<file path="config.mk">
export PLATFORM = ihp-sg13g2
export DESIGN_NAME = vote_collector_flat
export DESIGN_NICKNAME = d
export VERILOG_FILES = /design/src/rtl/vote_collector_if.sv /design/src/rtl/vote_collector.sv /design/src/flat_wrapper.sv
export SDC_FILE = /design/constraint.sdc
export NUM_CORES = 1
export LEC_CHECK = 0
export BUFFER_PORTS_ARGS = -buffer_cell sg13g2_buf_2
export CAP_MARGIN = 20
export CORE_ASPECT_RATIO = 1.75
export CORE_UTILIZATION = 58
export CTS_BUF_LIST = sg13g2_buf_8 sg13g2_buf_16
export DETAILED_ROUTE_END_ITERATION = 10
export PLACE_DENSITY = 0.81
export SYNTH_ARGS = -nofsm -noshare
export SYNTH_HDL_FRONTEND = slang
export SYNTH_SLANG_ARGS = --single-unit
</file>
<file path="constraint.sdc">
create_clock -name clk -period 1.7 [get_ports clk]
set_clock_uncertainty 0.05 [all_clocks]
set_input_delay 0.17 -clock clk [delete_from_list [all_inputs] [get_ports clk]]
set_output_delay 0.17 -clock clk [all_outputs]
set_load 0.05 [all_outputs]
</file>
<file path="src/rtl/vote_collector_if.sv">
// Button inputs and vote/status outputs of the three-judge vote collector.
// Latency: none, plain wiring bundle.
// Backpressure: none, level and pulse signals only.
// Ports: start_btn, judge_btn[2:0] driven by the board/host side;
//        vote_a/b/c, votes_valid, round_done, timeout, busy, voted[2:0] driven by the collector.
interface vote_collector_if;
  logic       start_btn;
  logic [2:0] judge_btn;
  logic       vote_a;
  logic       vote_b;
  logic       vote_c;
  logic       votes_valid;
  logic       round_done;
  logic       timeout;
  logic       busy;
  logic [2:0] voted;

  modport master (
    output start_btn, judge_btn,
    input  vote_a, vote_b, vote_c, votes_valid, round_done, timeout, busy, voted
  );

  modport slave (
    input  start_btn, judge_btn,
    output vote_a, vote_b, vote_c, votes_valid, round_done, timeout, busy, voted
  );
endinterface

</file>
<file path="src/rtl/vote_collector.sv">
// Synchronise/debounce start + three judge buttons and run a timed voting round.
// Latency: raw edge sampled at edge N -> press pulse in cycle N+DEBOUNCE_CYCLES+3.
// Backpressure: none; votes held stable in HOLD until the next start press.
// Ports: clk, rst (async, active-high); bus (slave modport): raw buttons in,
//        latched votes, votes_valid, round_done, timeout, busy and live voted LEDs out.
module vote_collector #(
  parameter int DEBOUNCE_CYCLES = 20,
  parameter int WINDOW_CYCLES   = 100
) (
  input logic              clk,
  input logic              rst,
  vote_collector_if.slave  bus
);
  localparam int DW = $clog2(DEBOUNCE_CYCLES + 1);
  localparam int WW = $clog2(WINDOW_CYCLES + 1);
  localparam logic [DW-1:0] DB_MAX   = DW'(DEBOUNCE_CYCLES);
  localparam logic [WW-1:0] WIN_LOAD = WW'(WINDOW_CYCLES - 1);

  typedef enum logic [1:0] {
    IDLE    = 2'd0,
    COLLECT = 2'd1,
    HOLD    = 2'd2
  } state_t;

  // Lane 0 is the start button, lanes 3:1 are judges C,B,A.
  logic [3:0]    raw;
  logic [3:0]    sync1;
  logic [3:0]    sync2;
  logic [3:0]    db_lvl;
  logic [3:0]    db_prev;
  logic [3:0]    press;
  logic [DW-1:0] db_cnt [4];

  assign raw = {bus.judge_btn, bus.start_btn};

  // The level flips on the clock after the counter has reached DB_MAX, and only
  // if the synced input still disagrees, so a pulse must survive DB_MAX+1 samples.
  always_ff @(posedge clk or posedge rst) begin
    if (rst) begin
      sync1   <= '0;
      sync2   <= '0;
      db_lvl  <= '0;
      db_prev <= '0;
      press   <= '0;
      for (int i = 0; i < 4; i++) db_cnt[i] <= '0;
    end else begin
      sync1   <= raw;
      sync2   <= sync1;
      db_prev <= db_lvl;
      press   <= db_lvl & ~db_prev;
      for (int i = 0; i < 4; i++) begin
        if (sync2[i] != db_lvl[i]) begin
          if (db_cnt[i] == DB_MAX) begin
            db_lvl[i] <= ~db_lvl[i];
            db_cnt[i] <= '0;
          end else begin
            db_cnt[i] <= db_cnt[i] + DW'(1);
          end
        end else begin
          db_cnt[i] <= '0;
        end
      end
    end
  end

  logic          start_press;
  logic [2:0]    judge_press;
  state_t        state, state_n;
  logic [2:0]    voted_q, voted_n, vote_mix;
  logic [WW-1:0] win_cnt, win_n;
  logic          timeout_q, timeout_n;
  logic          done_q, done_n;

  assign start_press = press[0];
  assign judge_press = press[3:1];

  always_ff @(posedge clk or posedge rst) begin
    if (rst) begin
      state     <= IDLE;
      voted_q   <= '0;
      win_cnt   <= '0;
      timeout_q <= 1'b0;
      done_q    <= 1'b0;
    end else begin
      state     <= state_n;
      voted_q   <= voted_n;
      win_cnt   <= win_n;
      timeout_q <= timeout_n;
      done_q    <= done_n;
    end
  end

  always_comb begin
    state_n   = state;
    voted_n   = voted_q;
    win_n     = win_cnt;
    timeout_n = timeout_q;
    done_n    = 1'b0;
    vote_mix  = voted_q | judge_press;
    case (state)
      IDLE: begin
        if (start_press) begin
          state_n   = COLLECT;
          voted_n   = '0;
          win_n     = WIN_LOAD;
          timeout_n = 1'b0;
        end
      end
      COLLECT: begin
        voted_n = vote_mix;
        // A completing vote takes priority over window expiry in the same cycle.
        if (vote_mix == 3'b111) begin
          state_n   = HOLD;
          timeout_n = 1'b0;
          done_n    = 1'b1;
        end else if (win_cnt == '0) begin
          state_n   = HOLD;
          timeout_n = 1'b1;
          done_n    = 1'b1;
        end else begin
          win_n = win_cnt - WW'(1);
        end
      end
      HOLD: begin
        if (start_press) begin
          state_n   = COLLECT;
          voted_n   = '0;
          win_n     = WIN_LOAD;
          timeout_n = 1'b0;
        end
      end
      default: begin
        state_n   = IDLE;
        voted_n   = '0;
        win_n     = '0;
        timeout_n = 1'b0;
      end
    endcase
  end

  assign bus.busy        = (state == COLLECT);
  assign bus.votes_valid = (state == HOLD);
  assign bus.vote_a      = (state == HOLD) & voted_q[0];
  assign bus.vote_b      = (state == HOLD) & voted_q[1];
  assign bus.vote_c      = (state == HOLD) & voted_q[2];
  assign bus.timeout     = (state == HOLD) & timeout_q;
  assign bus.round_done  = done_q;
  assign bus.voted       = voted_q;
endmodule

</file>
<file path="src/flat_wrapper.sv">
// flat-port wrapper written by rule: the top's interface ports become plain ports
module vote_collector_flat 
#(
  parameter int DEBOUNCE_CYCLES = 20,
  parameter int WINDOW_CYCLES   = 100
)
  (clk, rst, bus_start_btn, bus_judge_btn, bus_vote_a, bus_vote_b, bus_vote_c, bus_votes_valid, bus_round_done, bus_timeout, bus_busy, bus_voted);
  vote_collector_if bus_i ();
  input logic clk;
  input logic rst;
  input wire logic [$bits(bus_i.start_btn)-1:0] bus_start_btn;
  input wire logic [$bits(bus_i.judge_btn)-1:0] bus_judge_btn;
  output wire logic [$bits(bus_i.vote_a)-1:0] bus_vote_a;
  output wire logic [$bits(bus_i.vote_b)-1:0] bus_vote_b;
  output wire logic [$bits(bus_i.vote_c)-1:0] bus_vote_c;
  output wire logic [$bits(bus_i.votes_valid)-1:0] bus_votes_valid;
  output wire logic [$bits(bus_i.round_done)-1:0] bus_round_done;
  output wire logic [$bits(bus_i.timeout)-1:0] bus_timeout;
  output wire logic [$bits(bus_i.busy)-1:0] bus_busy;
  output wire logic [$bits(bus_i.voted)-1:0] bus_voted;
  assign bus_i.start_btn = bus_start_btn;
  assign bus_i.judge_btn = bus_judge_btn;
  assign bus_vote_a = bus_i.vote_a;
  assign bus_vote_b = bus_i.vote_b;
  assign bus_vote_c = bus_i.vote_c;
  assign bus_votes_valid = bus_i.votes_valid;
  assign bus_round_done = bus_i.round_done;
  assign bus_timeout = bus_i.timeout;
  assign bus_busy = bus_i.busy;
  assign bus_voted = bus_i.voted;
  vote_collector #(.DEBOUNCE_CYCLES(DEBOUNCE_CYCLES), .WINDOW_CYCLES(WINDOW_CYCLES)) u_core (.clk(clk), .rst(rst), .bus(bus_i));
endmodule
</file>
<file path="ihp-sg13g2_excerpts/config.mk">
# Some lines of ihp-sg13g2/config.mk
# A value set with ?= is a default, which the design's own settings replace.
export DONT_USE_CELLS += \
sg13g2_lgcp_1 \
sg13g2_sighold \
sg13g2_slgcp_1 \
sg13g2_dfrbp_2
export MIN_ROUTING_LAYER    ?= Metal2
export MAX_ROUTING_LAYER    ?= Metal5
</file>
<file path="ihp-sg13g2_excerpts/tech.lef">
# Some lines of ihp-sg13g2/lef/sg13g2_tech.lef
LAYER Metal1
  TYPE ROUTING ;
  DIRECTION HORIZONTAL ;
  PITCH 0.42 ;
  WIDTH 0.16 ;
END Metal1
LAYER Metal2
  TYPE ROUTING ;
  DIRECTION VERTICAL ;
  PITCH 0.48 ;
  WIDTH 0.20 ;
END Metal2
LAYER Metal3
  TYPE ROUTING ;
  DIRECTION HORIZONTAL ;
  PITCH 0.42 ;
  WIDTH 0.20 ;
END Metal3
LAYER Metal4
  TYPE ROUTING ;
  DIRECTION VERTICAL ;
  PITCH 0.48 ;
  WIDTH 0.20 ;
END Metal4
LAYER Metal5
  TYPE ROUTING ;
  DIRECTION HORIZONTAL ;
  PITCH 0.42 ;
  WIDTH 0.20 ;
END Metal5
# Some lines of ihp-sg13g2/lef/sg13g2_stdcell.lef
SITE CoreSite
  CLASS CORE ;
  SIZE 0.48 BY 3.78 ;
END CoreSite
</file>
<file path="ihp-sg13g2_excerpts/setRC.tcl">
# Some lines of ihp-sg13g2/setRC.tcl
# kohm/um and pF/um, for estimates until the routed wires are extracted.
set_layer_rc -layer Metal2 -resistance 2.53519E-03 -capacitance 1.69121E-04
set_layer_rc -layer Metal3 -resistance 1.54329E-03 -capacitance 1.82832E-04
set_layer_rc -layer Metal4 -resistance 6.31424E-04 -capacitance 1.66454E-04
set_layer_rc -layer Metal5 -resistance 6.84051E-04 -capacitance 8.57431E-05
set_wire_rc -signal -resistance 2.07259E-03 -capacitance 1.73072E-04
set_wire_rc -clock -resistance 2.48603E-03 -capacitance 1.44812E-04
</file>
<file path="ihp-sg13g2_excerpts/cells.lib">
/* An excerpt, not the whole library; the values are those that the flow read. Cells: for some kinds
   of gate, the type with the most total area after synthesis of run 1. Some cells of the worst
   setup path after layout of run 1 are included. Some of that path's arcs have their delay table,
   with only the index points near the path's slews and loads. Further tables are examples, with
   their first few index points only. Everything else is left out. */
/* ihp-sg13g2/lib/sg13g2_stdcell_typ_1p20V_25C.lib */
library (sg13g2_stdcell_typ_1p20V_25C) {
  delay_model : table_lookup;
  capacitive_load_unit (1,pf);
  leakage_power_unit : "1pW";
  time_unit : "1ns";
  voltage_unit : "1V";
  nom_temperature : 25;
  nom_voltage : 1.2;
  operating_conditions (sg13g2_stdcell_typ_1p20V_25C) {
    process : 1;
    temperature : 25;
    voltage : 1.2;
  }
  power_lut_template (POWER_7x7ds1) {
    variable_1 : input_transition_time;
    variable_2 : total_output_net_capacitance;
  }
  lu_table_template (TIMING_DELAY_7x7ds1) {
    variable_1 : input_net_transition;
    variable_2 : total_output_net_capacitance;
  }
  power_lut_template (passive_POWER_7x1ds1) {
    variable_1 : input_transition_time;
  }
  cell (sg13g2_buf_1) {
    area : 7.2576;
    pin (X) {
      direction : "output";
      function : "A";
      timing () {
        related_pin : "A";
        timing_sense : positive_unate;
        timing_type : combinational;
        cell_rise (TIMING_DELAY_7x7ds1) {
          index_1 ("0.0186, 0.0966");
          index_2 ("0.001, 0.0234, 0.039");
          values ( \
            "0.0497009, 0.115315, 0.158891", \
            "0.0829743, 0.149228, 0.192875" \
          );
        }
      }
    }
    pin (A) {
      direction : "input";
      capacitance : 0.00226339;
      rise_capacitance : 0.00229273;
      fall_capacitance : 0.00223405;
    }
  }
  cell (sg13g2_buf_2) {
    area : 9.072;
    pin (X) {
      direction : "output";
      function : "A";
      timing () {
        related_pin : "A";
        timing_sense : positive_unate;
        timing_type : combinational;
        cell_rise (TIMING_DELAY_7x7ds1) {
          index_1 ("0.0966, 0.174");
          index_2 ("0.0468, 0.078, 0.1296");
          values ( \
            "0.164723, 0.20844, 0.280341", \
            "0.190429, 0.234213, 0.306203" \
          );
        }
      }
    }
    pin (A) {
      direction : "input";
      capacitance : 0.00261926;
      rise_capacitance : 0.002663;
      fall_capacitance : 0.00257552;
    }
  }
  cell (sg13g2_dfrbpq_1) {
    area : 48.9888;
    cell_leakage_power : 510.516;
    pin (Q) {
      direction : "output";
      function : "IQ";
      timing () {
        related_pin : "CLK";
        timing_sense : non_unate;
        timing_type : rising_edge;
        cell_rise (TIMING_DELAY_7x7ds1) {
          index_1 ("0.0186, 0.0966");
          index_2 ("0.001, 0.0234, 0.039");
          values ( \
            "0.156312, 0.221556, 0.264872", \
            "0.193883, 0.259702, 0.303134" \
          );
        }
      }
    }
    pin (CLK) {
      direction : "input";
      capacitance : 0.00276968;
      rise_capacitance : 0.00296935;
      fall_capacitance : 0.00253673;
      internal_power () {
        rise_power (passive_POWER_7x1ds1) {
          index_1 ("0.0186, 0.0966, 0.174");
          values ( \
            "0.0110468, 0.0106605, 0.0106869" \
          );
        }
      }
    }
    pin (D) {
      direction : "input";
      capacitance : 0.00141962;
      rise_capacitance : 0.00140953;
      fall_capacitance : 0.00142972;
    }
    pin (RESET_B) {
      direction : "input";
      capacitance : 0.00508666;
      rise_capacitance : 0.00509659;
      fall_capacitance : 0.00507838;
    }
    ff (IQ,IQN) {
      clear : "RESET_B'";
      clocked_on : "CLK";
      next_state : "D";
    }
  }
  cell (sg13g2_inv_2) {
    area : 7.2576;
    pin (Y) {
      direction : "output";
      function : "!(A)";
      timing () {
        related_pin : "A";
        timing_sense : negative_unate;
        timing_type : combinational;
        cell_rise (TIMING_DELAY_7x7ds1) {
          index_1 ("0.0966, 0.174, 0.3294");
          index_2 ("0.001, 0.0468");
          values ( \
            "0.0336635, 0.126716", \
            "0.0413265, 0.160105", \
            "0.0504743, 0.212087" \
          );
        }
      }
    }
    pin (A) {
      direction : "input";
      capacitance : 0.00567488;
      rise_capacitance : 0.0057764;
      fall_capacitance : 0.00557335;
    }
  }
  cell (sg13g2_nand2b_1) {
    area : 9.072;
    pin (Y) {
      direction : "output";
      function : "!(!A_N*B)";
      timing () {
        related_pin : "B";
        timing_sense : negative_unate;
        timing_type : combinational;
        cell_fall (TIMING_DELAY_7x7ds1) {
          index_1 ("0.0966, 0.174");
          index_2 ("0.0234, 0.039");
          values ( \
            "0.167966, 0.232847", \
            "0.198831, 0.266945" \
          );
        }
      }
    }
    pin (A_N) {
      direction : "input";
      capacitance : 0.00224218;
      rise_capacitance : 0.0022721;
      fall_capacitance : 0.00221226;
    }
    pin (B) {
      direction : "input";
      capacitance : 0.00302537;
      rise_capacitance : 0.00314371;
      fall_capacitance : 0.00290704;
    }
  }
  cell (sg13g2_nand3_1) {
    area : 9.072;
    cell_leakage_power : 87.1848;
    pin (Y) {
      direction : "output";
      function : "!(A*B*C)";
    }
    pin (A) {
      direction : "input";
      capacitance : 0.00287977;
      rise_capacitance : 0.00291574;
      fall_capacitance : 0.0028438;
    }
    pin (B) {
      direction : "input";
      capacitance : 0.00300949;
      rise_capacitance : 0.00311491;
      fall_capacitance : 0.00290407;
    }
    pin (C) {
      direction : "input";
      capacitance : 0.00297917;
      rise_capacitance : 0.00310025;
      fall_capacitance : 0.00285809;
    }
  }
  cell (sg13g2_nor2_1) {
    area : 7.2576;
    cell_leakage_power : 82.9235;
    pin (Y) {
      direction : "output";
      function : "!(A+B)";
      internal_power () {
        related_pin : "B";
        rise_power (POWER_7x7ds1) {
          index_1 ("0.0186, 0.0966");
          index_2 ("0.001, 0.0234");
          values ( \
            "0.00214703, 0.00254861", \
            "0.00206685, 0.00230515" \
          );
        }
      }
    }
    pin (A) {
      direction : "input";
      capacitance : 0.00304068;
      rise_capacitance : 0.00301218;
      fall_capacitance : 0.00306918;
    }
    pin (B) {
      direction : "input";
      capacitance : 0.00291906;
      rise_capacitance : 0.00299277;
      fall_capacitance : 0.00284534;
    }
  }
  cell (sg13g2_o21ai_1) {
    area : 9.072;
    cell_leakage_power : 126.64;
    pin (Y) {
      direction : "output";
      function : "!((A1+A2)*B1)";
    }
    pin (A1) {
      direction : "input";
      capacitance : 0.00337155;
      rise_capacitance : 0.00346418;
      fall_capacitance : 0.00327892;
    }
    pin (A2) {
      direction : "input";
      capacitance : 0.0033406;
      rise_capacitance : 0.00352754;
      fall_capacitance : 0.00315366;
    }
    pin (B1) {
      direction : "input";
      capacitance : 0.00320963;
      rise_capacitance : 0.00329962;
      fall_capacitance : 0.00311964;
    }
  }
}
</file>
# After elaboration in Yosys (flattened, before gate mapping)
# Index checks and enable logic that the tools add are counted.
word_totals:
  output_inout_bits: 10
  inputBits: 6
  ff_bits: 54
  word_cells: 82
classes:
  eq_ne: 15
  n_reduce_logical: 9
  bitwise: 11
  n_addsub: 5
  n_mux: 25
op_table:
  columns: ["operator", "count"]
  rows:
  - ["$mux 5", 8]
  - ["$mux 7", 3]
  - ["$add 5x1->5 const B", 4]
  - ["$eq 5x5->1 const B", 4]
  - ["$pmux 7 s2", 1]
  - ["$reduce_and 2->1", 5]
  - ["$logic_not 7->1", 1]
  - ["$sub 7x1->7 const B", 1]
  - ["$mux 1", 6]
  - ["$mux 2", 3]
  - ["$pmux 3 s2", 1]
  - ["$and 1x1->1", 4]
  - ["$and 4x4->4", 1]
  - ["$ne 1x1->1", 4]
  - ["$ne 2x2->1 const B", 2]
  - ["$not 1->1", 4]
  - ["$not 4->4", 1]
  - ["$pmux 2 s2", 1]
  - ["$eq 3x3->1 const B", 1]
  - ["$mux 3", 1]
  - ["$ne 3x1->1 const B", 1]
  - ["$or 3x3->3", 1]
  - ["$reduce_and 3->1", 1]
  - ["$eq 2x1->1 const B", 1]
  - ["5 further kinds", 5]

# Longest topological paths before layout
# Gate-level depths: netlist of run 1.
depth:
  word_depth: 4
  depth_mapped: 6
  ltp_nobuf: 5

# Least setup slack after synthesis of run 1
# Ideal clock, no wire load.
synth_timing:
  kind: "flip-flop to output port"
  start: "register u_core.state[1]"
  end: "output port bus_timeout"
  required_ns: 1.480
  path_buffers: 0
  setup_slack_ns: 0.513
  stages_incl_launch_ff: 3
  arrival_ns: 0.967
  cell_sequence: "dfrbpq_1 nor2b_1 and2_1"
synth_via:
  elab_chain_cells: 2
synth_lines:
  columns: ["item", "line_no", "rtl"]
  rows:
  - ["start: declaration", "vote_collector.sv:68", "state_t state, state_n;"]
  - ["start signal: assignment", "vote_collector.sv:85", "state <= state_n;"]
  - ["$eq 2x2->1", null, null]
  - ["via bus_votes_valid", "flat_wrapper.sv:16", "output wire logic [$bits(bus_i.votes_valid)-1:0] bus_votes_valid;"]
  - ["$and 1x1->1", "vote_collector.sv:146", "assign bus.timeout = (state == HOLD) & timeout_q;"]
  - ["end: declaration", "flat_wrapper.sv:18", "output wire logic [$bits(bus_i.timeout)-1:0] bus_timeout;"]
# The timed path passes the listed nets, and every way through them passes these cells.

# Worst setup path after layout of run 1
layout_timing:
  start: "register u_core.state[0]"
  end: "output port bus_busy"
layout_via:
  elab_chain_cells: 1
layout_lines:
  columns: ["item", "line_no", "rtl"]
  rows:
  - ["$eq 2x1->1", "vote_collector.sv:141", "assign bus.busy = (state == COLLECT);"]
  - ["end: declaration", "flat_wrapper.sv:19", "output wire logic [$bits(bus_i.busy)-1:0] bus_busy;"]
# Every way passes these cells.

# The excerpt's cells in the synthesized netlist of run 1
synth_cells_by_type:
  columns: ["cell", "count", "total_area_um2"]
  rows:
  - ["dfrbpq_1", 54, 2645.4]
  - ["nor2_1", 26, 188.7]
  - ["nand3_1", 16, 145.2]
  - ["o21ai_1", 14, 127.0]
  - ["nand2b_1", 10, 90.7]
  - ["inv_2", 1, 7.3]
  - ["other types (22)", 94, 976.0]
  - ["total", 215, 4180.2]

# Slew, load and delay along the final worst setup path of run 1
# With extracted wires. A load is pins plus wire; the timer also models wire resistance, so a delay can differ from the table's value at that load.
layout_path_start:
  kind: "flip-flop to output port"
  launch_clk_at_ns: 0.1709
layout_path_arcs:
  columns: ["cell", "pins", "edges", "input_wire_delay_ns", "input_slew_ns", "fanout", "load_pF", "arc_delay_ns", "t_out_ns"]
  rows:
  - ["dfrbpq_1", "CLK to Q", "rise to rise", 0.0000, 0.0303, 3, 0.0111, 0.1913, 0.3622]
  - ["buf_1", "A to X", "rise to rise", 0.0001, 0.0541, 8, 0.0335, 0.1586, 0.5208]
  - ["nand2b_1", "B to Y", "rise to fall", 0.0004, 0.1420, 5, 0.0258, 0.1963, 0.7176]
  - ["inv_2", "A to Y", "fall to rise", 0.0003, 0.1642, 7, 0.0381, 0.1335, 0.8514]
  - ["buf_2", "A to X", "rise to rise", 0.0004, 0.1167, 1, 0.0536, 0.1803, 1.0321]
layout_path_end:
  arrival_ns: 1.0330
  required_ns: 1.4800
  setup_slack_ns: 0.4470

==> results of run 1 <==
==> sequential cells by signal (all words and copies together), names as in the netlist, 2 cells and up <==
name	count
u_core.db_lvl	4
u_core.db_prev	4
u_core.bus.voted	3
u_core.sync2	4
u_core.state	2
u_core.win_cnt	7
u_core.db_cnt	20
u_core.sync1	4
u_core.press	4
==> cells in the mapped netlist (all sizes together) (4+ instances only) <==
master / count / area (um2)
dfrbpq: 54 / 2650
nor2: 27 / 200
a21oi: 10 / 90.7
nand4: 4 / 43.5
a22oi: 4 / 43.4
nand2b: 10 / 90.7
xor2: 8 / 116
nor2b: 7 / 63.5
nand2: 13 / 94.3
mux2: 4 / 72.6
nand3: 16 / 145
xnor2: 8 / 116
o21ai: 14 / 127
inv: 12 / 67.1
and2: 6 / 56.2
nor3: 7 / 63.5
==> placed cells by master (no fill, tap or decap), types with 8 or more instances in the layout <==
cell type	n
xnor2_1	8
nor2_1	26
buf_8	9
dfrbpq_1	54
nand2b_1	10
inv_1	13
buf_2	16
buf_1	8
a21oi_1	10
o21ai_1	14
nand3_1	16
xor2_1	8
nand2_1	13
==> worst min-delay path by stage <==
stage | startpoint | endpoint | cells after the start
4_1_cts | bus_judge_btn[0] | u_core.sync1[1] | 1
3_3_place_gp | u_core.sync1[2] | u_core.sync2[2] | 0
6_report | bus_judge_btn[0] | u_core.sync1[1] | 1
2_1_floorplan | u_core.sync1[0] | u_core.sync2[0] | 0
3_5_place_dp | u_core.sync1[1] | u_core.sync2[1] | 0
5_1_grt | bus_judge_btn[0] | u_core.sync1[1] | 1
==> stage by stage <==
step | cell area [um2] | power, mW
floorplan | 4180 | 1.89
global placement | 4370 | 1.92
detailed placement | 4370 | 1.92
CTS | 4590 | 2.60
global route | 4590 | 2.66
finish | 4590 | 2.58
==> final cells by class <==
cell class	count	share of cell area, %
Clock buffer	9	4.62
Clock inverter	2	0.237
Inverter	12	1.46
Multi-Input combinational cell	148	31.6
Sequential cell	54	57.6
Timing Repair Buffer	24	4.43
==> layer usage <==
| metal | part of all wire (%) | vias to the layer above | global-route usage (%) |
|---|---|---|---|
| Metal5 | 0 | - | 0 |
| Metal4 | 2.1 | 0 | 0 |
| Metal3 | 37 | 33 | 7.90 |
| Metal2 | 61 | 697 | 17.0 |
| Metal1 | - | 838 | - |
==> logic make-up after synthesis <==
group / Yosys count / synth area share (%)
AND/OR/NAND/NOR: 98 / 20.6
flip-flops: 54 / 63.3
AO/OA/AOI/OAI: 30 / 6.85
XOR/XNOR: 16 / 5.56
buffers and inverters: 13 / 1.95
multiplexers: 4 / 1.74
==> worst reg2reg max path, stage by stage (launching register included) <==
cell	delay, ps
dfrbpq_1	190
buf_1	160
nand2b_1	200
inv_2	130
nand3_1	150
o21ai_1	110
==> power by group through the flow <==
stage	Combinational [mW]	Clock (mW)	Sequential, mW
after floorplan	0.0857	0	1.80
after global placement	0.106	0	1.81
after detailed placement	0.109	0	1.81
after CTS	0.113	0.690	1.79
after global routing	0.125	0.737	1.80
final	0.113	0.676	1.80
==> impl_metrics.json, run 1 <==
{
  "status": "complete, no violations",
  "nFillCells": 334,
  "yosys_warnings": 1,
  "drc": 0,
  "instances_no_fill": 249,
  "syn_area_per_cell_um2": 19.4,
  "multi_input_area_mm2": 0.00145,
  "grt_pass1_vias": 1586,
  "postRouteAntennaNets": 0,
  "vias_per_cell": 6.30,
  "ys.flop_type": "dfrbpq_1",
  "r2r_cells": 5,
  "p_leak_nw": 175,
  "die_height_um": 147,
  "r2r-start": "u_core.state[0]",
  "path_depth": 4,
  "die_area_mm2": 0.0146,
  "hold_buffers": 0,
  "grt_setup_unrepaired": "false",
  "core_area_mm2": 0.00700,
  "cp-startpoint": "u_core.state[0]",
  "setup_ws_ps": 447,
  "cap_viol_max_count": 0,
  "slowest_stage": "nand2b_1",
  "min_path_type": "input pin to flip-flop",
  "initial_utilization_pct": 59.7,
  "grt_pass1_wl_mm": 9.51,
  "io_buffer_count": 15,
  "cts_setup_buffers": 0,
  "fin_crit_ps": 1250,
  "required_ps": 1480,
  "synth_cell_type_count": 28,
  "seq_power_share_pct": 69.5,
  "cts-root-buf": "buf_8",
  "metal4_length_um": 119,
  "finalNetCount": 255,
  "hold_viol": 0,
  "crit_chain": "buf_1 > nand2b_1 > inv_2 > buf_2",
  "grt_max_degree": 9,
  "swShare_pct": 14.7,
  "path_class": "flip-flop to output port",
  "synthesis.area_mm2": 0.00418,
  "place_congestion": 0.455,
  "wl_metal2_mm": 3.47,
  "whs_ps": 33.7,
  "grt_antenna_before_repair": 0,
  "p_clk_share_pct": 26.2,
  "path_max_fanout": 8,
  "dp_hpwl_mm": 4.16,
  "combinationalPowerShare_pct": 4.4,
  "insertion_delay_ps": 170,
  "layout-drive-gt1-share_pct": 12.0,
  "r2r-end": "u_core.win_cnt[3]",
  "seq_area_frac_synth_pct": 63.3,
  "grt_util_all_layers_pct": 6.00,
  "first_iter_violations": 87,
  "gr-total-overflow": 0,
  "clk_pin_slew_ps": 30,
  "wire_per_inst_um": 22.8,
  "syn_nets": 221,
  "taps": 0,
  "tightest_slew_ps": 253,
  "diodes": 0,
  "max_slew_margin_pct": 89.9,
  "ys_ff_latch": 54,
  "postLayoutCoreUtil_pct": 65.6,
  "post-route-period-util_pct": 73.7,
  "ir_drop_v": 0.00554,
  "setup_viol": 0,
  "cts_resized": 0,
  "syn2layout_area_growth_pct": 9.85,
  "fp-row-count": 29,
  "crit_arrival_ps": 1030,
  "routed_wirelength_mm": 5.69,
  "intPower_mw": 2.20,
  "via_count": 1568,
  "cp-endpoint": "bus_busy",
  "dieWidth_um": 99.2,
  "end_kind": "output port",
  "synth_cells": 215,
  "placedCellCount": 238,
  "clockBufferDepth": 2,
  "r2r_setup_slack_ps": 580,
  "critPathLaunchType": "flip-flop",
  "fmax_ghz": 0.798,
  "final-seq-area_mm2": 0.00265,
  "io-pin-count": 16,
  "metal3WireLength_mm": 2.10,
  "cts_tree": "built",
  "dr.pass1.iters": 4,
  "place_ws_ps": 628,
  "power_density_mw_per_mm2": 563,
  "fin_setup_tns_ps": 0,
  "cp_top_family": "buffers and inverters",
  "p_switching_mw": 0.380,
  "htreeDepth": 3,
  "cts_made_buffers": 9,
  "final_max_slew_viol_count": 0,
  "drv_fanout": 0,
  "timing.critical_path.buf_inv": 3,
  "cts_num_sinks": 54,
  "cpPeakStageDelay_ps": 200
}
Power figures use the tool's default switching activity.
==> run 2, diff against run 1 <==
--- a/config.mk
+++ b/config.mk
@@ -5,6 +5,7 @@
 export SDC_FILE = /design/constraint.sdc
 export NUM_CORES = 1
 export LEC_CHECK = 0
+export ABC_AREA = 1
 export BUFFER_PORTS_ARGS = -buffer_cell sg13g2_buf_2
 export CAP_MARGIN = 20
 export CORE_ASPECT_RATIO = 1.75
==> constraint.sdc (replaced) <==
create_clock -name clk -period 1.21 [get_ports clk]
set_clock_uncertainty 0.05 [all_clocks]
set_input_delay 0.121 -clock clk [delete_from_list [all_inputs] [get_ports clk]]
set_output_delay 0.121 -clock clk [all_outputs]
set_load 0.05 [all_outputs]
==> impl_metrics.json, run 2 <==
{
  "status": "complete, no violations",
  "yosysMostFrequentCell": "dfrbpq_1",
  "cts_num_sinks": 54,
  "max_slew_margin_pct": 90.8,
  "fin_setup_tns_ps": 0,
  "swShare_pct": 13.4,
  "drc": 0,
  "netlist.top_cell.by_area": "dfrbpq_1",
  "grt_pass1_vias": 1583,
  "instances_no_fill": 285,
  "yosys_warnings": 1,
  "ys.flop_type": "dfrbpq_1",
  "synth_cells": 235,
  "total_power_mw": 3.52,
  "power_density_mw_per_mm2": 747,
  "clockBufferDepth": 2,
  "cap_viol_max_count": 0,
  "dp_hpwl_mm": 4.36,
  "final_cell_mix": "dfrbpq_1 (53), nand2_1 (42), inv_1 (35), nor2_1 (27), nor3_1 (21)",
  "metal3WireLength_mm": 2.02,
  "top_register": "u_core.db_cnt",
  "stdcell_area_mm2": 0.00471,
  "p_leak_nw": 163,
  "die_area_mm2": 0.0144,
  "finalNetCount": 291,
  "tightest_slew_ps": 232,
  "core_area_mm2": 0.00689,
  "clk_pin_slew_ps": 30,
  "insertion_delay_ps": 170,
  "postRouteAntennaNets": 0,
  "place_congestion": 0.457,
  "grt-busiest-layer": "Metal2",
  "first_iter_violations": 130,
  "die_height_um": 146,
  "gr-total-overflow": 0,
  "synthTopCellsByArea": "dfrbpq_1 (64%), nand2_1 (7.8%), nor2_1 (4.8%), nor3_1 (4.6%), inv_1 (4.5%)",
  "initial_utilization_pct": 59.6,
  "post-route-period-util_pct": 92.9,
  "syn_nets": 241,
  "grt_antenna_before_repair": 0,
  "syn_area_per_cell_um2": 17.5,
  "via_count": 1662,
  "seq_power_share_pct": 70.2,
  "intPower_mw": 3.05,
  "largest_reg_flops": 20,
  "fp-row-count": 29,
  "placedCellCount": 264,
  "wire_per_inst_um": 20.1,
  "grt_max_degree": 9,
  "diodes": 0,
  "required_ps": 1210,
  "path_class": "flip-flop to flip-flop",
  "end_kind": "flip-flop",
  "fin_crit_ps": 1120,
  "postLayoutCoreUtil_pct": 68.3,
  "top_regs": "u_core.db_cnt: 20 flops, u_core.win_cnt: 7 flops",
  "vias_per_cell": 5.83,
  "min_path_type": "flip-flop to flip-flop",
  "dieWidth_um": 98.6,
  "r2r_setup_slack_ps": 90,
  "hold_viol": 0,
  "io-pin-count": 16,
  "drv_fanout": 0,
  "wl_metal2_mm": 3.45,
  "taps": 0,
  "cts-root-buf": "buf_8",
  "routed_wirelength_mm": 5.72,
  "critPathLaunchType": "flip-flop",
  "combinationalPowerShare_pct": 2.8,
  "final_common_cell": "dfrbpq_1",
  "use_metal3_pct": 7.51,
  "metal4_length_um": 256,
  "use_metal4_pct": 0.232,
  "yosysTopAreaCellShare_pct": 64.4,
  "fmax_ghz": 0.890,
  "path_max_fanout": 7,
  "place_area_mm2": 0.00437,
  "syn2layout_area_growth_pct": 14.6,
  "dr.pass1.iters": 4,
  "cts_made_buffers": 9,
  "layout-drive-gt1-share_pct": 12.6,
  "p_switching_mw": 0.473,
  "htreeDepth": 3,
  "p_clk_share_pct": 27.0,
  "crit_arrival_ps": 1130,
  "ys_ff_latch": 54,
  "use_metal2_pct": 17.6,
  "synth_cell_type_count": 18,
  "setup_viol": 0,
  "synthTopCellsByCount": "dfrbpq_1 (54), nand2_1 (44), inv_1 (34)",
  "grt_pass1_wl_mm": 9.40,
  "seq_area_frac_synth_pct": 64.4,
  "cts_tree": "built",
  "nFillCells": 332,
  "ir_drop_v": 0.00835,
  "synthesis.area_mm2": 0.00411,
  "io_buffer_count": 15,
  "grt_util_all_layers_pct": 6.06,
  "final_max_slew_viol_count": 0,
  "grt_setup_unrepaired": "false"
}
run 2: cell types whose count changed in the layout (fill, tap and decap cells not counted), sizes merged, moves of 5 or more:
cell	before	now
nand2	13	46
inv	14	36
nor3	7	21
buf	33	46
xnor2	8	0
nand2b	10	3
o21ai	14	8
a21oi	10	5
nand3	16	11
run 2: layer usage:
metal	vias up	part of all wire [%]
Metal5	-	0
Metal4	0	4.5
Metal3	51	35
Metal2	721	60
Metal1	890	-
run 2: kinds of logic after synthesis:
logic type / Yosys count / synth area share [%]
AOI/OAI and AO/OA: 13 / 2.87
xor gates and xnor gates: 4 / 1.41
buffers and inverters: 36 / 4.86
DFF: 54 / 64.4
muxes: 4 / 1.77
and+or+nand+nor: 124 / 24.7
run 2: metrics by stage:
step / setup WS [ps] / hold WS [ps]
6_report: 86.2 / 142
5_1_grt: 0.661 / 143
4_1_cts: 21.3 / 140
3_5_place_dp: 35.0 / 134
3_3_place_gp: 118 / 136
2_1_floorplan: 141 / 103
run 2: final cells by class:
cell class                      count  area (um2)  share of cell area (%)
Clock buffer                        9         212                    4.51
Sequential cell                    54        2650                    56.2
Multi-Input combinational cell    145        1270                    27.0
Timing Repair Buffer               41         381                    8.09
Clock inverter                      2        10.9                   0.231
Inverter                           34         187                    3.97
run 2: timing repair:
item	4_1_cts	5_1_grt
gates cloned	0	0
pin swaps	1	2
setup buffers	1	5
endpoints found under the setup margin	6	7
gates resized for setup	0	4
hold buffers	4	0
hold endpoints to repair	4	0
run 2: final timing paths:
check	startpoint	to	cells after the start
max	u_core.win_cnt[1]	u_core.win_cnt[5]	9
min	u_core.sync1[0]	u_core.sync2[0]	0
max reg2reg	u_core.win_cnt[1]	u_core.win_cnt[5]	9
min reg2reg	u_core.sync1[0]	u_core.sync2[0]	0
max in group asynchronous	rst	u_core.sync2[2]	4
min in group asynchronous	rst	u_core.timeout_q	2
run 2: worst max-delay path: stages (launching register included):
cell,delay (ps)
dfrbpq_2,190
nor2_2,60
nand3_1,110
nor2b_2,80
nand3_1,120
nand2_1,70
nand2_2,100
nand2_2,110
nand2_1,70
nand2_1,40
run 2: power groups by stage:
| stage | logic, mW | clock network (mW) | registers [mW] |
|---|---|---|---|
| 6_report | 0.0978 | 0.952 | 2.47 |
| 5_1_grt | 0.110 | 1.04 | 2.47 |
| 4_1_cts | 0.0966 | 0.977 | 2.47 |
| 3_5_place_dp | 0.0880 | 0 | 2.49 |
| 3_3_place_gp | 0.0841 | 0 | 2.49 |
| 2_1_floorplan | 0.0560 | 0 | 2.49 |
==> run 3, diff against run 2 <==
--- a/config.mk
+++ b/config.mk
@@ -9,10 +9,10 @@
 export BUFFER_PORTS_ARGS = -buffer_cell sg13g2_buf_2
 export CAP_MARGIN = 20
 export CORE_ASPECT_RATIO = 1.75
-export CORE_UTILIZATION = 58
-export CTS_BUF_LIST = sg13g2_buf_8 sg13g2_buf_16
+export CORE_UTILIZATION = 60
+export CTS_BUF_LIST = sg13g2_buf_4 sg13g2_buf_8
 export DETAILED_ROUTE_END_ITERATION = 10
-export PLACE_DENSITY = 0.81
+export PLACE_DENSITY = 0.83
 export SYNTH_ARGS = -nofsm -noshare
 export SYNTH_HDL_FRONTEND = slang
 export SYNTH_SLANG_ARGS = --single-unit
==> impl_metrics.json, run 3 (synthesized netlist as in run 2, its figures left out) <==
{
  "cts-root-buf": "buf_4",
  "syn2layout_area_growth_pct": 12.2,
  "largest_reg_flops": 20,
  "hold_viol": 0,
  "path_class": "flip-flop to output port",
  "initial_utilization_pct": 62.7,
  "tightest_slew_ps": 214,
  "cap_viol_max_count": 0,
  "postLayoutCoreUtil_pct": 70.3,
  "die_height_um": 144,
  "setup_viol": 0,
  "p_clk_share_pct": 19.8,
  "top_register": "u_core.db_cnt",
  "clockBufferDepth": 2,
  "required_ps": 1040,
  "swShare_pct": 13.4,
  "r2r-start": "u_core.win_cnt[1]",
  "path_max_fanout": 5,
  "p_switching_mw": 0.426,
  "p_leak_nw": 145,
  "die_area_mm2": 0.0141,
  "wire_per_inst_um": 19.7,
  "grt_pass1_vias": 1602,
  "io_buffer_count": 15,
  "gr-total-overflow": 0,
  "fmax_ghz": 0.897,
  "grt_antenna_before_repair": 0,
  "grt_max_degree": 9,
  "intPower_mw": 2.76,
  "finalNetCount": 289,
  "grt_util_all_layers_pct": 6.11,
  "seq_power_share_pct": 77.2,
  "min_path_type": "flip-flop to flip-flop",
  "grt_setup_unrepaired": "true",
  "cts_made_buffers": 9,
  "insertion_delay_ps": 230,
  "layout-drive-gt1-share_pct": 12.4,
  "grt_pass1_wl_mm": 9.44,
  "fin_crit_ps": 1110,
  "status": "complete, no violations",
  "cp-startpoint": "u_core.state[1]",
  "final_max_slew_viol_count": 0,
  "r2r-end": "u_core.win_cnt[4]",
  "drv_fanout": 0,
  "dp_hpwl_mm": 4.29,
  "postRouteAntennaNets": 0,
  "r2r_setup_slack_ps": 100,
  "routed_wirelength_mm": 5.59,
  "first_iter_violations": 114,
  "r2r_cells": 9,
  "post-route-period-util_pct": 92.1,
  "final_cell_mix": "dfrbpq_1 (53), nand2_1 (44), inv_1 (34), nor2_1 (27), nor3_1 (21)",
  "dr.pass1.iters": 4,
  "critPathLaunchType": "flip-flop",
  "final_common_cell": "dfrbpq_1",
  "total_power_mw": 3.18,
  "io-pin-count": 16,
  "htreeDepth": 3,
  "crit_arrival_ps": 940,
  "dieWidth_um": 97.5,
  "diodes": 0,
  "top_regs": "u_core.db_cnt: 20 flops, u_core.win_cnt: 7 flops",
  "clk_pin_slew_ps": 50,
  "taps": 0,
  "ir_drop_v": 0.00749,
  "via_count": 1633,
  "end_kind": "output port",
  "nFillCells": 307,
  "vias_per_cell": 5.77,
  "fp-row-count": 28,
  "max_slew_margin_pct": 91.5,
  "place_congestion": 0.454,
  "cp-endpoint": "bus_timeout",
  "drc": 0,
  "power_density_mw_per_mm2": 691,
  "combinationalPowerShare_pct": 3.0,
  "core_area_mm2": 0.00655,
  "cts_num_sinks": 54,
  "cts_tree": "built"
}
==> run 3: cell count changes in the layout (fill, tap and decap cells not counted) <==
cell     previous run  this run
inv_2               1         2
inv_1              35        34
nand2_2             4         2
nand2_1            42        44
buf_8              10         0
buf_1              19        17
buf_4               0        12
buf_2              17        15
==> run 3: stage by stage <==
step	hold slack [ps]	cell area [um2]	cells	setup TNS, ps	worst slack, ps
2_1_floorplan	103	4110	235	0	141
3_3_place_gp	134	4350	264	0	124
3_5_place_dp	134	4350	264	0	45.7
4_1_cts	147	4560	279	0	24.3
5_1_grt	152	4610	283	-31.0	-15.8
6_report	147	4610	283	0	95.8
==> run 3: area by class of cell <==
type	count	area, um2	share of cell area (%)
Timing Repair Buffer	39	368	7.99
Inverter	34	189	4.09
Sequential cell	54	2650	57.4
Multi-Input combinational cell	145	1260	27.4
Clock inverter	2	10.9	0.236
Clock buffer	9	131	2.83
==> run 3: how the worst min path moves through the flow <==
stage	slack, ps	cells after the start	endpoint	from
2_1_floorplan	100	0	u_core.sync1[0]	bus_start_btn
3_3_place_gp	130	0	u_core.sync2[3]	u_core.sync1[3]
3_5_place_dp	130	0	u_core.sync2[2]	u_core.sync1[2]
4_1_cts	150	0	u_core.sync2[2]	u_core.sync1[2]
5_1_grt	150	0	u_core.sync2[2]	u_core.sync1[2]
6_report	150	0	u_core.sync2[2]	u_core.sync1[2]
==> run 3: what timing repair did <==
| item | 4_1_cts | 5_1_grt |
|---|---|---|
| endpoints found under the setup margin | 0 | 11 |
| gates resized for setup | 0 | 5 |
| hold endpoints to repair | 4 | 0 |
| hold buffers | 4 | 0 |
| setup buffers | 0 | 4 |
==> run 3: power by group through the flow <==
stage / Combinational (mW) / Sequential, mW / Clock, mW
global route: 0.107 / 2.46 / 0.721
floorplan: 0.0560 / 2.49 / 0
detailed placement: 0.0846 / 2.49 / 0
finish: 0.0942 / 2.46 / 0.631
CTS: 0.0932 / 2.46 / 0.651
global placement: 0.0814 / 2.49 / 0
==> run 3: worst max-delay path, cell delays in order (launching register included) <==
cell      delay, ps
dfrbpq_1        220
inv_2            80
buf_1           120
nor3_1          130
buf_4           160
==> run 3: per-layer routing <==
layer / routed length (um) / vias to the layer above / track usage [%]
Metal1: - / 881 / -
Metal2: 3200 / 709 / 17.0
Metal3: 2110 / 43 / 8.34
Metal4: 279 / 0 / 0.101
Metal5: 0 / - / 0
